<file path="config.mk">
export PLATFORM = ihp-sg13g2
export DESIGN_NAME = mem_lsu
export DESIGN_NICKNAME = d
export VERILOG_FILES = /design/src/rtl/lsu_pkg.sv /design/src/rtl/lsu_align.sv /design/src/rtl/mem_lsu.sv
export SDC_FILE = /design/constraint.sdc
export NUM_CORES = 1
export LEC_CHECK = 0
export BUFFER_PORTS_ARGS = -buffer_cell sg13g2_buf_2
export CORE_UTILIZATION = 45
export DETAILED_ROUTE_END_ITERATION = 6
export GPL_ROUTABILITY_DRIVEN = 0
export PLACE_DENSITY = 0.71
export RECOVER_POWER = 50
export SLEW_MARGIN = 10
export SYNTH_ARGS = -nofsm -noshare
export SYNTH_HDL_FRONTEND = slang
export SYNTH_SLANG_ARGS = --single-unit
export TNS_END_PERCENT = 100
</file>
<file path="constraint.sdc">
create_clock -name clk -period 2 [get_ports clk]
set_input_delay 0.1 -clock clk [delete_from_list [all_inputs] [get_ports clk]]
set_output_delay 0.1 -clock clk [all_outputs]
set_load 0.1 [all_outputs]
</file>
<file path="src/rtl/lsu_pkg.sv">
// lsu_pkg: shared funct3 encodings, FSM state type and access-size decode for mem_lsu
package lsu_pkg;
  localparam logic [2:0] F3_B  = 3'b000;
  localparam logic [2:0] F3_H  = 3'b001;
  localparam logic [2:0] F3_W  = 3'b010;
  localparam logic [2:0] F3_D  = 3'b011;
  localparam logic [2:0] F3_BU = 3'b100;
  localparam logic [2:0] F3_HU = 3'b101;
  localparam logic [2:0] F3_WU = 3'b110;
  typedef enum logic [1:0] {IDLE, ACCESS, WAIT, RESP} state_t;
  function automatic logic [3:0] size_bytes(input logic [2:0] f3);
    return (f3 == F3_B || f3 == F3_BU) ? 4'd1 :
           (f3 == F3_H || f3 == F3_HU) ? 4'd2 :
           (f3 == F3_D) ? 4'd8 : 4'd4;
  endfunction
endpackage

</file>
<file path="src/rtl/lsu_align.sv">
// lsu_align: lane mask, store replication, legality check and load extraction/extension
module lsu_align
  import lsu_pkg::*;
(
  input  logic        we,
  input  logic [2:0]  funct3,
  input  logic [2:0]  off,
  input  logic [63:0] wdata,
  input  logic [63:0] rdata,
  output logic [7:0]  mask,
  output logic [63:0] wrep,
  output logic        err,
  output logic [63:0] ldata
);
  logic [3:0]  n;
  logic [63:0] sh;
  logic        sx;
  assign n     = size_bytes(funct3);
  assign err   = (we ? funct3[2] : funct3 == 3'b111) | (|({1'b0, off} & (n - 4'd1)));
  assign mask  = (8'hFF >> (4'd8 - n)) << off;
  assign wrep  = n == 4'd1 ? {8{wdata[7:0]}} :
                 n == 4'd2 ? {4{wdata[15:0]}} :
                 n == 4'd4 ? {2{wdata[31:0]}} : wdata;
  assign sh    = rdata >> {off, 3'b000};
  assign sx    = ~funct3[2];
  assign ldata = n == 4'd1 ? {{56{sx & sh[7]}}, sh[7:0]} :
                 n == 4'd2 ? {{48{sx & sh[15]}}, sh[15:0]} :
                 n == 4'd4 ? {{32{sx & sh[31]}}, sh[31:0]} : sh;
endmodule

</file>
<file path="src/rtl/mem_lsu.sv">
// mem_lsu: single-outstanding load/store unit driving a word-addressed byte-write memory port
module mem_lsu
  import lsu_pkg::*;
#(
  parameter int ADDR_WIDTH = 10,
  parameter int XLEN       = 64
) (
  input  logic                  clk,
  input  logic                  rst,
  input  logic                  req_valid,
  output logic                  req_ready,
  input  logic                  req_we,
  input  logic [2:0]            req_funct3,
  input  logic [XLEN-1:0]       req_addr,
  input  logic [XLEN-1:0]       req_wdata,
  output logic                  resp_valid,
  output logic [XLEN-1:0]       resp_rdata,
  output logic                  resp_err,
  output logic [ADDR_WIDTH-1:0] mem_addr,
  output logic                  mem_re,
  output logic [7:0]            mem_we,
  output logic [63:0]           mem_wdata,
  input  logic [63:0]           mem_rdata
);
  state_t                state;
  logic                  we_q;
  logic [2:0]            f3_q;
  logic [ADDR_WIDTH+2:0] addr_q;
  logic [XLEN-1:0]       wdata_q;
  logic                  idle, acc, err;
  logic [7:0]            mask;
  logic [63:0]           wrep, ldata;
  logic                  unused_addr;
  assign idle        = state == IDLE;
  assign acc         = state == ACCESS && !rst;
  assign unused_addr = ^req_addr[XLEN-1:ADDR_WIDTH+3];
  lsu_align u_align (
    .we     (idle ? req_we : we_q),
    .funct3 (idle ? req_funct3 : f3_q),
    .off    (idle ? req_addr[2:0] : addr_q[2:0]),
    .wdata  (wdata_q),
    .rdata  (mem_rdata),
    .mask   (mask),
    .wrep   (wrep),
    .err    (err),
    .ldata  (ldata)
  );
  assign req_ready  = idle;
  assign resp_valid = state == RESP;
  assign mem_addr   = state == ACCESS ? addr_q[ADDR_WIDTH+2:3] : '0;
  assign mem_re     = acc && !we_q;
  assign mem_we     = (acc && we_q) ? mask : 8'h00;
  assign mem_wdata  = (state == ACCESS && we_q) ? wrep : 64'h0;
  // request capture, access sequencing and registered response
  always_ff @(posedge clk) begin
    if (rst) begin
      state      <= IDLE;
      we_q       <= 1'b0;
      f3_q       <= '0;
      addr_q     <= '0;
      wdata_q    <= '0;
      resp_rdata <= '0;
      resp_err   <= 1'b0;
    end else begin
      case (state)
        IDLE: if (req_valid) begin
          we_q       <= req_we;
          f3_q       <= req_funct3;
          addr_q     <= req_addr[ADDR_WIDTH+2:0];
          wdata_q    <= req_wdata;
          resp_rdata <= '0;
          resp_err   <= err;
          state      <= err ? RESP : ACCESS;
        end
        ACCESS: state <= we_q ? RESP : WAIT;
        WAIT: begin
          resp_rdata <= ldata;
          state      <= RESP;
        end
        default: state <= IDLE;
      endcase
    end
  end
endmodule
</file>
After elaboration in Yosys (flattened, before gate mapping)
Index checks and enable logic that the tools add are counted.
- add/subtract/negate cells: 2
- eq/ne operators: 12
- shift operators: 3
- muxes and demuxes: 22
- bitwise logic cells: 6
- reductions and logical operators: 14
- operators by type and width (kind ; number):
    64-bit two-way mux ; 8
    64-bit one-hot mux with 2 select lines ; 1
    64-bit by 6-bit >> shifter with 64-bit output ; 1
    4-bit two-way mux ; 3
    10-bit two-way mux ; 1
    3-bit equality test, second input constant ; 3
    8-bit two-way mux ; 1
    8-bit by 3-bit << shifter with 8-bit output ; 1
    8-bit by 4-bit >> shifter with 8-bit output, first input constant ; 1
    3-bit two-way mux ; 2
    2-bit one-hot mux with 3 select lines ; 1
    3-bit by 4-bit AND with 4-bit output ; 1
    2-bit equality test, second input constant ; 2
    4-bit by 1-bit equality test with 1-bit output, second input constant ; 1
    4-bit by 2-bit equality test with 1-bit output, second input constant ; 1
    4-bit by 3-bit equality test with 1-bit output, second input constant ; 1
    1-bit logical AND ; 4
    2-bit two-way mux ; 2
    2-bit AND reduction ; 2
    4-bit OR reduction ; 1
    4-bit by 1-bit subtractor with 4-bit output, second input constant ; 1
    4-bit subtractor, first input constant ; 1
    1-bit AND ; 3
    3-bit by 1-bit equality test with 1-bit output, second input constant ; 1
    other kinds (11) ; 15
- flip-flop bits (word level): 148
- input port bits: 199

Logic depth before layout (Yosys ltp)
Gate-level depths: netlist of the first run.
- depth after elaboration: 13
- depth in mapped cells: 13
- gate-level depth less buffers: 7

By module
Synthesis of the first run repeated with hierarchy kept, for this count alone.
- cell total of the unflattened synthesis: 1250
- area total of the unflattened synthesis: 19678.0 um2
- by module, submodules not included (module ; times used ; cells an instance ; area an instance (um2) ; sequential area each (um2)):
    mem_lsu ; 1 ; 780 ; 13597.1 ; 7250.3
    lsu_align ; 1 ; 470 ; 6080.9 ; 0.0

Worst setup path before layout of the first run
No wires, ideal clock.
- path kind: reg2out
- from: register state[1]
- to: output mem_we[2]
- data arrival time: 2534 ps
- data required time: 1900 ps
- slack: -634 ps
- cell stages (with the launch flop): 12
- path buffers: 5
- cell sequence: dfrbpq_1 -> buf_8 -> or2_1 -> buf_8 -> inv_8 -> buf_4 -> buf_2 -> a21oi_1 -> buf_1 -> a21oi_1 -> nor2_1 -> nor4_1
- word-level cells in the longest chain between the ends: 10
- ends and longest elaborated chain (element ; RTL line ; source):
    start, declared ; mem_lsu.sv:25 ; state_t state;
    start signal, assigned ; mem_lsu.sv:73 ; state <= err ? RESP : ACCESS;
    start signal, assigned ; mem_lsu.sv:75 ; ACCESS: state <= we_q ? RESP : WAIT;
    2-bit logical NOT * ; mem_lsu.sv:34 ; assign idle = state == IDLE;
    named net req_ready ; mem_lsu.sv:11 ; output logic req_ready,
    3-bit two-way mux ; mem_lsu.sv:39 ; .funct3 (idle ? req_funct3 : f3_q),
    3-bit by 2-bit equality test with 1-bit output, or another cell as far along ; lsu_pkg.sv:14 ; (f3 == F3_D) ? 4'd8 : 4'd4;
    4-bit two-way mux / 1-bit logical OR (equally long branches) ; lsu_pkg.sv:14, lsu_pkg.sv:13 ;
    4-bit two-way mux ; lsu_pkg.sv:13 ; (f3 == F3_H || f3 == F3_HU) ? 4'd2 :
    4-bit two-way mux ; lsu_pkg.sv:12 ; return (f3 == F3_B || f3 == F3_BU) ? 4'd1 :
    4-bit subtractor ; lsu_align.sv:20 ; assign mask = (8'hFF >> (4'd8 - n)) << off;
    8-bit by 4-bit >> shifter with 8-bit output ; lsu_align.sv:20 ;
    8-bit by 3-bit << shifter with 8-bit output * ; lsu_align.sv:20 ;
    8-bit two-way mux * ; mem_lsu.sv:52 ; assign mem_we = (acc && we_q) ? mask : 8'h00;
    end, declared ; mem_lsu.sv:21 ; output logic [7:0] mem_we,
The timed path passes the listed nets; every way through them passes the cells marked *.

Worst setup path after layout of the first run
- from: register state[0]
- to: register resp_rdata[9]
- word-level cells in the longest chain between the ends: 10
- ends and longest elaborated chain (element ; RTL line ; source):
    2-bit logical NOT ; mem_lsu.sv:34, mem_lsu.sv:65 ;
    3-bit two-way mux ; mem_lsu.sv:39 ;
    3-bit by 2-bit equality test with 1-bit output, or another cell as far along ; lsu_pkg.sv:14 ;
    4-bit two-way mux / 1-bit logical OR (equally long branches) ; lsu_pkg.sv:14, lsu_pkg.sv:13 ;
    4-bit two-way mux ; lsu_pkg.sv:13 ;
    4-bit two-way mux ; lsu_pkg.sv:12 ;
    4-bit by 2-bit equality test with 1-bit output ; lsu_align.sv:27 ; n == 4'd2 ? {{48{sx & sh[15]}}, sh[15:0]} :
    64-bit two-way mux ; lsu_align.sv:27 ;
    64-bit two-way mux ; lsu_align.sv:26 ; assign ldata = n == 4'd1 ? {{56{sx & sh[7]}}, sh[7:0]} :
    64-bit one-hot mux with 2 select lines ; mem_lsu.sv:65 ; case (state)
    end signal, assigned ; mem_lsu.sv:77 ; resp_rdata <= ldata;
    end, declared ; mem_lsu.sv:17 ; output logic [XLEN-1:0] resp_rdata,
Parallel ways exist; a longest one is shown, timed or not.
A chain may end at the register's enable or synchronous reset.

==> results of run 1 <==
==> power by group <==
group          switching (W)  total, W  internal, W
Combinational        0.00160   0.00269      0.00109
Clock                0.00112   0.00351      0.00239
Sequential          0.000111   0.00441      0.00430
==> tightest hold or removal path: stages <==
cell	delay, ps
buf_2	100
buf_1	160
a221oi_1	60
==> area by class of cell <==
type	count	area [sq um]	share of cell area, %
clock inverters	12	65.3	0.231
tie cells	148	1070	3.79
inverters	32	189	0.667
clock buffers	49	1500	5.31
multi-input cells	936	10400	36.6
flip-flops and latches	148	7250	25.6
repair buffers	583	7870	27.8
==> through the flow <==
stage / utilization [%] / cell area, sq um / instances / TNS [ps]
finish: 69.4 / 28300 / 1908 / 0
global route: 69.4 / 28300 / 1908 / -13.5
CTS: 69.1 / 28200 / 1904 / 0
detailed placement: 61.3 / 25000 / 1756 / 0
global placement: 61.3 / 25000 / 1756 / 0
floorplan: - / 19900 / 1404 / -225
==> state kept, by name (all words and copies together), names as in the netlist <==
signal,count
resp_err,1
addr_q,13
state,2
we_q,1
resp_rdata,64
f3_q,3
wdata_q,64
==> worst paths after layout <==
| path | start | to | slack (ps) | depth (start not counted) |
|---|---|---|---|---|
| hold / removal | rst | resp_rdata[54] | 90 | 3 |
| setup / recovery | state[0] | resp_rdata[9] | 60 | 10 |
| setup reg to reg | state[0] | resp_rdata[9] | 60 | 10 |
| hold reg to reg | resp_rdata[15] | resp_rdata[15] | 290 | 2 |
==> routing by layer <==
layer   vias up  share of wire [%]
Metal1     5746                  -
Metal2     5498                 53
Metal3      561                 41
Metal4       19                5.9
Metal5        -               0.12
==> Yosys cell counts <==
library cell / count
nand3_1: 14
nor2_1: 37
and3_1: 3
nor4_1: 5
dfrbpq_1: 148
nand2_1: 291
buf_2: 20
or2_1: 2
or4_1: 8
nor3_1: 14
and2_1: 72
buf_1: 106
buf_8: 5
a22oi_1: 34
or3_1: 1
buf_16: 2
mux4_1: 31
inv_1: 31
buf_4: 7
nor2b_1: 31
tiehi: 1
a221oi_1: 84
mux2_1: 61
mux2_2: 2
a21oi_1: 172
o21ai_1: 44
nand2b_1: 5
a21oi_2: 2
nand4_1: 2
a21o_1: 21
inv_8: 1
==> placed cells by master (no fill, tap or decap), types with 20 or more instances in the layout <==
master / synthesis / layout
buf_8: 5 / 49
o21ai_1: 44 / 44
dlygate4sd3_1: 0 / 82
mux4_1: 31 / 31
nor2b_1: 31 / 28
buf_4: 7 / 20
tiehi: 1 / 148
and2_1: 72 / 70
buf_16: 2 / 72
buf_1: 106 / 213
nor2_1: 37 / 31
a22oi_1: 34 / 34
nand2_1: 291 / 290
mux2_1: 61 / 58
a221oi_1: 84 / 84
inv_1: 31 / 42
buf_2: 20 / 196
a21oi_2: 2 / 40
a21oi_1: 172 / 134
dfrbpq_1: 148 / 148
==> logic make-up after synthesis <==
| logic type | Yosys count |
|---|---|
| other cells | 1 |
| buf+inv | 172 |
| simple gates | 485 |
| flops | 148 |
| compound gates | 357 |
| mux | 94 |
==> timing repair <==
item | CTS | global route
endpoints found under the setup margin | 67 | 61
setup buffers | 5 | 4
pin swaps | 5 | 15
hold buffers | 82 | 0
gates resized for setup | 54 | 50
endpoints found under the hold margin | 82 | 0
cloned | 0 | 0
==> out/results.tsv, run 1 <==
stage	metric	value	unit
sta	hold_viol	0	
routing	via_count	11824	
final_layout	area.growth.synth_to_final	50.9	%
logic_synthesis	synth_compound_area_share	20.5	%
sta	period_share	96.9	%
routing	post_drt_via_cell_ratio	6.20	
logic_synthesis	synth_cell_types	31	
clock_tree	clockBufferDepth	3	
power	leakagePower	1040	nW
clock_tree	clock_latency	380	ps
power	power	0.0106	W
critical_path	crit_arrival	2180	ps
critical_path	crit_family	buffers and inverters	
logic_synthesis	synth_top_area_cell	dfrbpq_1	
die	initial_core_util	46.0	%
routing	wl	58100	um
die	tap_cells	0	
clock_tree	cts_htree_levels	5	
logic_synthesis	ys_seq_area_share	38.7	%
logic_synthesis	syn_avg_cell_area	14.9	sq um
logic_synthesis	ys_ff_latch	148	
sta	drv_fanout	1	
sta	hold_slack	91.7	ps
power	p_per_area	375	nW/um^2
die	die_w	239	um
critical_path	critPathMaxFanout	8	
final_layout	layout.nets	2097	
grt	grt_pass1_vias	11585	
logic_synthesis	synth_mux_area_share	12.4	%
routing	dr_wl_metal4	3430	um
die	dieArea	57200	sq um
logic_synthesis	synth_warnings	1	
place	dp_hpwl	45600	um
logic_synthesis	synth_comb_area_leader	simple AND/OR/NAND/NOR gates	
die	io_pins	349	
sta	fmax	516	MHz
critical_path	crit_type	register to register	
grt	grt_use_metal2	35.2	%
grt	grt_use_metal4	0.496	%
critical_path	worstSetupEndpointType	register	
routing	routedWlPerCell	30.5	um
place	port_buffers	297	
critical_path	critPathRequiredTime	2240	ps
routing	wl_metal2	30500	um
sta	worst_pin_slew	478	ps
critical_path	crit_top_cell	mux2_1	
outcome	violations	max-fanout violations	
die	core_area	40800	sq um
logic_synthesis	yosys.area_share.simple	20.7	%
grt	metal3_usage	19.1	%
power	ir_drop	10.2	mV
logic_synthesis	synth_area_leaders	dfrbpq_1 (39%), nand2_1 (11%), a21oi_1 (8.3%), a221oi_1 (6.5%), mux4_1 (6.3%)	
clock_tree	cts_tree	built	
min_path	hold_class	input pin to register	
routing	route.detailed.drc	0	
critical_path	cp-start-kind	register	
sta	finalCriticalPeriod	1940	ps
run	maxCapViolations	0	
outcome	status	complete, but fails checks	
logic_synthesis	yosys.area_share.xor_xnor	0	%
die	die_h	239	um
routing	route.metal3.wl	24100	um
grt	antenna_found_initial	0	
clock_tree	clkSlewWorstSetupHoldPaths	30	ps
sta	layout_setup_ws	61.1	ps
grt	grt-ovfl-total	0	
final_layout	fillers	1895	
routing	dr.pass1.iters	5	
logic_synthesis	synthesis.area	18800	sq um
final_layout	diodes	0	
routing	initialDrtViolationCount	1033	
critical_path	path_cells	or2_2 -> inv_8 -> mux2_1 -> buf_4 -> buf_2 -> buf_1 -> mux2_1 -> a221oi_1 -> or4_1 -> nand3_1	
final_layout	drive_above_1_share	21.2	%
logic_synthesis	syn-instance-count	1257	
grt	grt_max_degree	17	
grt	grt_pass1_wl	87200	um
clock_tree	ctsRootBufferMaster	buf_8	
sta	slew_violations	0	
clock_tree	clock-sinks	148	
logic_synthesis	yosys.area.top_type_share	38.7	%
clock_tree	cts_buffers	49	
sta	report.final.setup_viol	0	
grt	grt_usage	13.2	%
place	place_ws	27.3	ps
critical_path	crit_buf_inv	4	
sta	relSlewSlack	80.9	%
grt	grt.busiest_layer	Metal2	
routing	antenna_left	0	
sta	skew	9.29	ps
critical_path	crit_slowest_cell	mux2_1	
die	num_rows	53	
critical_path	slowest_delay	240	ps
Note: power is estimated with default switching activity, not from simulation.
==> inputs of run 2 (changes only) <==
ABC_CLOCK_PERIOD_IN_PS = 2000   (was unset)
CORE_UTILIZATION = 50   (was 45)
PLACE_DENSITY = 0.78   (was 0.71)
SLEW_MARGIN = 25   (was 10)
==> run 2 against run 1 <==
  * The run still ends with max-fanout violations unresolved
  * Critical path depth is the same
  * Design area shrank 0.49%
  * Worst hold slack gained 13 ps
  * Core utilization grew 7.8 points
  * Global-route usage grew 1.9 points
  * Non-clock buffer count shrank 2
  * Register-to-register slack gained 50 ps
  * Clock power is essentially flat
  * Final cell count shrank 0.10%
  * Critical path type is now register to primary output
==> out/results.tsv, run 2 (synthesis results as in run 1) <==
stage	metric	value	unit	change
outcome	status	complete, but fails checks		unchanged
outcome	violations	max-fanout violations		unchanged
power	power.net_switching	0.00284	W	was 0.00283 W
clock_tree	clock-sinks	148		unchanged
die	num_rows	50		was 53
sta	layout_setup_ws	56.2	ps	was 61.1 ps
critical_path	crit_type	register to primary output		was register to register
final_layout	layout.nets	2095		was 2097
clock_tree	cts_htree_levels	5		unchanged
final_layout	fillers	1418		was 1895
die	die_w	229	um	was 239 um
die	die_h	229	um	was 239 um
final_layout	drive_above_1_share	19.9	%	was 21.2%
routing	route.detailed.drc	0		unchanged
place	place_ws	-25.2	ps	was 27.3 ps
power	clockPowerShare	33.1	%	about the same
place	dp.cells	1754		was 1756
sta	hold_viol	0		unchanged
sta	finalCriticalPeriod	1940	ps	about the same
sta	period_share	97.2	%	was 96.9%
die	io_pins	349		unchanged
clock_tree	cts_tree	built		unchanged
sta	hold_slack	105	ps	was 91.7 ps
critical_path	worstSetupEndpointType	primary output		was register
sta	slew_violations	0		unchanged
power	p_sw_share	26.9	%	was 26.7%
power	p_per_area	374	nW/um^2	was 375 nW/um^2
die	core_area	36500	sq um	was 40800 sq um
power	internal_power	0.00770	W	was 0.00777 W
final_layout	multi_input_area	10300	sq um	was 10400 sq um
run	maxCapViolations	0		unchanged
critical_path	critPathMaxFanout	6		was 8
power	comb_power_share	24.9	%	was 25.4%
sta	skew	7.77	ps	was 9.29 ps
final_layout	final_common_cell	nand2_1		unchanged
clock_tree	cts_buffers	49		unchanged
sta	fin_tns_setup	0	ps	unchanged
final_layout	regArea	7250	sq um	unchanged
routing	dr.pass1.iters	5		unchanged
critical_path	cp-start-kind	register		unchanged
critical_path	r2r_slack	110	ps	was 60 ps
clock_tree	clock_latency	370	ps	was 380 ps
sta	report.final.setup_viol	0		unchanged
routing	via_count	12361		was 11.8k
grt	grt-ovfl-total	0		unchanged
die	tap_cells	0		unchanged
power	leakagePower	810	nW	was 1040 nW
sta	worst_pin_slew	488	ps	was 478 ps
clock_tree	ctsRootBufferMaster	buf_8		unchanged
grt	grt_usage	15.1	%	was 13.2%
grt	grt_pass1_wl	90700	um	was 87200 um
sta	relSlewSlack	80.5	%	was 80.9%
die	dieArea	52300	sq um	was 57200 sq um
critical_path	crit_arrival	1840	ps	was 2180 ps
final_layout	final_cell_mix	nand2_1 (285), buf_1 (236), buf_2 (190)		was nand2_1 (290), buf_1 (213), buf_2 (196)
grt	grt_max_degree	17		unchanged
min_path	hold_class	input pin to register		unchanged
grt	antenna_found_initial	0		unchanged
routing	post_drt_via_cell_ratio	6.49		was 6.20
routing	antenna_left	0		unchanged
power	p_seq_share	41.9	%	was 41.6%
final_layout	area.growth.synth_to_final	50.2	%	was 50.9%
place	dp_hpwl	45300	um	was 45600 um
final_layout	finalNonFillerCells	1906		was 1908
routing	routedWlPerCell	32.1	um	was 30.5 um
sta	rsz0062_at_grt	true		
power	ir_drop	13.5	mV	was 10.2 mV
sta	fmax	514	MHz	was 516 MHz
die	initial_core_util	51.4	%	was 46.0%
routing	initialDrtViolationCount	1014		was 1033
grt	grt_pass1_vias	12000		was 11.6k
clock_tree	clockBufferDepth	3		unchanged
place	port_buffers	297		unchanged
final_layout	diodes	0		unchanged
final_layout	reg.largest.list	resp_rdata: 64 flops, wdata_q: 64 flops, addr_q: 13 flops		unchanged
critical_path	critPathRequiredTime	1900	ps	was 2240 ps
clock_tree	clkSlewWorstSetupHoldPaths	30	ps	about the same
sta	drv_fanout	1		unchanged
routing	wl	61100	um	was 58100 um
## run 2: final timing paths
check / cells after the start / startpoint / end
worst max-delay path: 10 / state[0] / mem_wdata[49]
worst min-delay path: 3 / rst / addr_q[2]
worst max register to register: 10 / state[0] / resp_rdata[25]
worst min register to register: 2 / addr_q[6] / addr_q[6]
## run 2: power groups by stage
stage	logic [W]	registers, W	clock network [W]
4_1_cts	0.00254	0.00441	0.00348
2_1_floorplan	0.00150	0.00469	0
3_5_place_dp	0.00240	0.00445	0
6_report	0.00263	0.00442	0.00349
3_3_place_gp	0.00235	0.00444	0
5_1_grt	0.00280	0.00443	0.00364
## run 2: cell type report
cell class              instances  share of cell area [%]
multi-input cells             936                    36.7
repair buffers                581                    27.5
flip-flops and latches        148                    25.7
clock buffers                  49                    5.34
tie cells                     148                    3.81
inverters                      32                   0.664
clock inverters                12                   0.232
## run 2: per-stage QoR
step                total power [W]  instance area [sq um]  util (%)
floorplan                   0.00619                  19900         -
detailed placement          0.00684                  25000      68.5
global route                 0.0109                  28200      77.2
global placement            0.00679                  25000      68.5
CTS                          0.0104                  28100      77.1
finish                       0.0105                  28200      77.2
## run 2: what timing repair did
| item | CTS | global route |
|---|---|---|
| resized for setup | 54 | 37 |
| pin swaps | 0 | 12 |
| setup endpoints to repair | 68 | 74 |
| hold endpoints to repair | 81 | 0 |
| hold buffers | 81 | 0 |
| setup buffers | 0 | 10 |
## run 2: routing by layer
layer / global-route usage [%] / vias up / wire length, um / part of all wire [%]
Metal2: 39.7 / 5915 / 31600 / 52
Metal5: 0 / - / 55 / 0.090
Metal4: 1.15 / 17 / 4770 / 7.8
Metal3: 21.6 / 699 / 24700 / 40
Metal1: - / 5730 / - / -
## run 2: worst max-delay path: stages, from the launching register on
cell	delay (ps)
dfrbpq_1	170
or2_2	180
buf_8	100
buf_4	90
mux2_2	160
and2_2	140
buf_1	90
mux2_1	150
nand2_1	70
a21oi_1	190
buf_16	150
==> inputs of run 3 (changes only) <==
BUFFER_PORTS_ARGS = unset   (was -buffer_cell sg13g2_buf_2)
DONT_BUFFER_PORTS = 1   (was unset)
PLACE_DENSITY = 0.67   (was 0.78)
==> run 3 against run 2 <==
  * Global-route usage is 0.22 points lower
  * Via count is 6.3% lower
  * Combinational power is 12% lower
  * Core utilization is 4.9 points lower
  * Maximum frequency is 1.6% higher
  * Largest power group unchanged
  * Non-clock buffer count is 153 lower
  * The flow still finishes with violations (max-fanout violations)
  * Critical path type unchanged
  * Total power is 0.30% higher
  * Clock skew is 1.1 ps higher
  * Sequential share of layout area is 1.7 points higher
  * First-iteration DRC count is 12% higher
  * Design area is 6.4% lower
==> out/results.tsv, run 3 (synthesis results as in run 1) <==
stage	metric	value	unit	change
outcome	status	complete, but fails checks		unchanged
outcome	violations	max-fanout violations		unchanged
sta	skew	8.90	ps	was 7.77 ps
final_layout	final_common_cell	nand2_1		unchanged
min_path	hold_path_depth	4		was 3
power	leakagePower	877	nW	was 810 nW
clock_tree	clock-sinks	148		unchanged
clock_tree	cts_tree	built		unchanged
final_layout	final_area	26400	sq um	was 28200 sq um
die	tap_cells	0		unchanged
sta	worst_pin_slew	605	ps	was 488 ps
power	p_per_area	401	nW/um^2	was 374 nW/um^2
clock_tree	cts_buffers	49		unchanged
die	io_pins	349		unchanged
final_layout	area.growth.synth_to_final	40.6	%	was 50.2%
sta	layout_setup_ws	85.9	ps	was 56.2 ps
routing	antenna_left	0		unchanged
sta	report.final.setup_viol	0		unchanged
final_layout	diodes	0		unchanged
min_path	hold_class	input pin to register		unchanged
grt	grt-ovfl-total	0		unchanged
final_layout	drive_above_1_share	12.2	%	was 19.9%
grt	grt_max_degree	87		was 17
clock_tree	clockBufferDepth	3		unchanged
final_layout	finalNonFillerCells	1753		was 1906
routing	via_count	11580		was 12.4k
grt	grt_usage	14.9	%	was 15.1%
final_layout	layout.nets	1942		was 2095
routing	post_drt_via_cell_ratio	6.61		was 6.49
power	power	0.0106	W	was 0.0105 W
sta	relSlewSlack	75.9	%	was 80.5%
routing	routedWlPerCell	34.5	um	was 32.1 um
critical_path	crit_type	register to primary output		unchanged
place	port_buffers	0		was 297
critical_path	worstSetupEndpointType	primary output		unchanged
grt	antenna_found_initial	0		unchanged
die	core_area	36500	sq um	unchanged
grt	grt_pass1_vias	11115		was 12.0k
clock_tree	ctsRootBufferMaster	buf_8		unchanged
routing	initialDrtViolationCount	1133		was 1014
critical_path	critPathRequiredTime	1900	ps	about the same
place	postPlaceCellArea	21700	sq um	was 25000 sq um
power	ir_drop	9.07	mV	was 13.5 mV
place	dp_hpwl	42500	um	was 45300 um
place	dp.cells	1510		was 1754
die	initial_core_util	51.4	%	unchanged
critical_path	cp-start-kind	register		unchanged
die	die_h	229	um	unchanged
sta	drv_fanout	1		unchanged
sta	hold_viol	0		unchanged
critical_path	critPathMaxFanout	8		was 6
die	die_w	229	um	unchanged
die	num_rows	50		unchanged
place	place_ws	63.6	ps	was -25.2 ps
sta	slew_violations	0		unchanged
routing	dr.pass1.iters	5		unchanged
critical_path	ff2ff_path_depth	10		unchanged
routing	route.detailed.drc	0		unchanged
clock_tree	clock_latency	380	ps	was 370 ps
final_layout	reg.largest.list	resp_rdata: 64 flops, wdata_q: 64 flops, addr_q: 13 flops		unchanged
run	maxCapViolations	0		unchanged
clock_tree	cts_htree_levels	5		unchanged
routing	wl	60500	um	was 61100 um
final_layout	final_cell_mix	nand2_1 (287), dlygate4sd3_1 (167), a21oi_1 (159)		was nand2_1 (285), buf_1 (236), buf_2 (190)
critical_path	crit_arrival	1810	ps	was 1840 ps
grt	grt_pass1_wl	87800	um	was 90700 um
sta	fmax	522	MHz	was 514 MHz
clock_tree	clkSlewWorstSetupHoldPaths	30	ps	about the same
die	dieArea	52300	sq um	unchanged
sta	finalCriticalPeriod	1910	ps	was 1940 ps
sta	period_share	95.7	%	was 97.2%
-- run 3: cell count changes in the layout (fill, tap and decap cells not counted), sizes merged --
cell         delta
dlygate4sd3    +86
buf           -239
-- run 3: layout make-up --
class	instances	area [sq um]
clock buffers	49	1500
flip-flops and latches	148	7250
tie cells	148	1070
fillers	1566	10100
clock inverters	12	65.3
repair buffers	428	6090
inverters	32	187
multi-input cells	936	10200
-- run 3: path summary, 6_finish.rpt --
path,start,end,slack [ps]
worst max-delay path,state[1],mem_wdata[47],90
worst max register to register,state[1],resp_rdata[43],100
worst min-delay path,mem_rdata[63],resp_rdata[63],20
worst min register to register,wdata_q[60],wdata_q[60],310
-- run 3: power by group --
| part | switching [W] | total, W | internal, W |
|---|---|---|---|
| clock network | 0.00116 | 0.00355 | 0.00239 |
| logic | 0.00125 | 0.00232 | 0.00107 |
| registers | 0.000405 | 0.00470 | 0.00430 |
-- run 3: timing repair --
item	in CTS	in global routing
endpoints found under the hold margin	133	0
pin swaps	0	3
hold buffers	167	0
setup buffers	1	4
endpoints found under the setup margin	61	74
gates resized for setup	28	29
-- run 3: critical path: stages, from the launching register on --
cell and delay (ps):
dfrbpq_1 170, or2_2 180, buf_8 100, buf_8 80
nor3_1 130, a21oi_1 130, buf_2 180, mux2_1 170
nor2_1 60, nor3_2 90, buf_8 140
-- run 3: stage by stage --
step                TNS [ps]  utilization (%)  hold WS, ps
detailed placement         0             59.6          204
global placement           0             59.6          205
CTS                    -14.3             71.7         6.67
global route           -30.7             72.3         23.0
finish                     0             72.3         15.7
floorplan               -225                -          206
-- run 3: metal layers --
metal,wire length [um],track usage [%]
Metal2,31600,39.5
Metal3,24800,21.2
Metal4,4000,0.811
Metal5,92,0
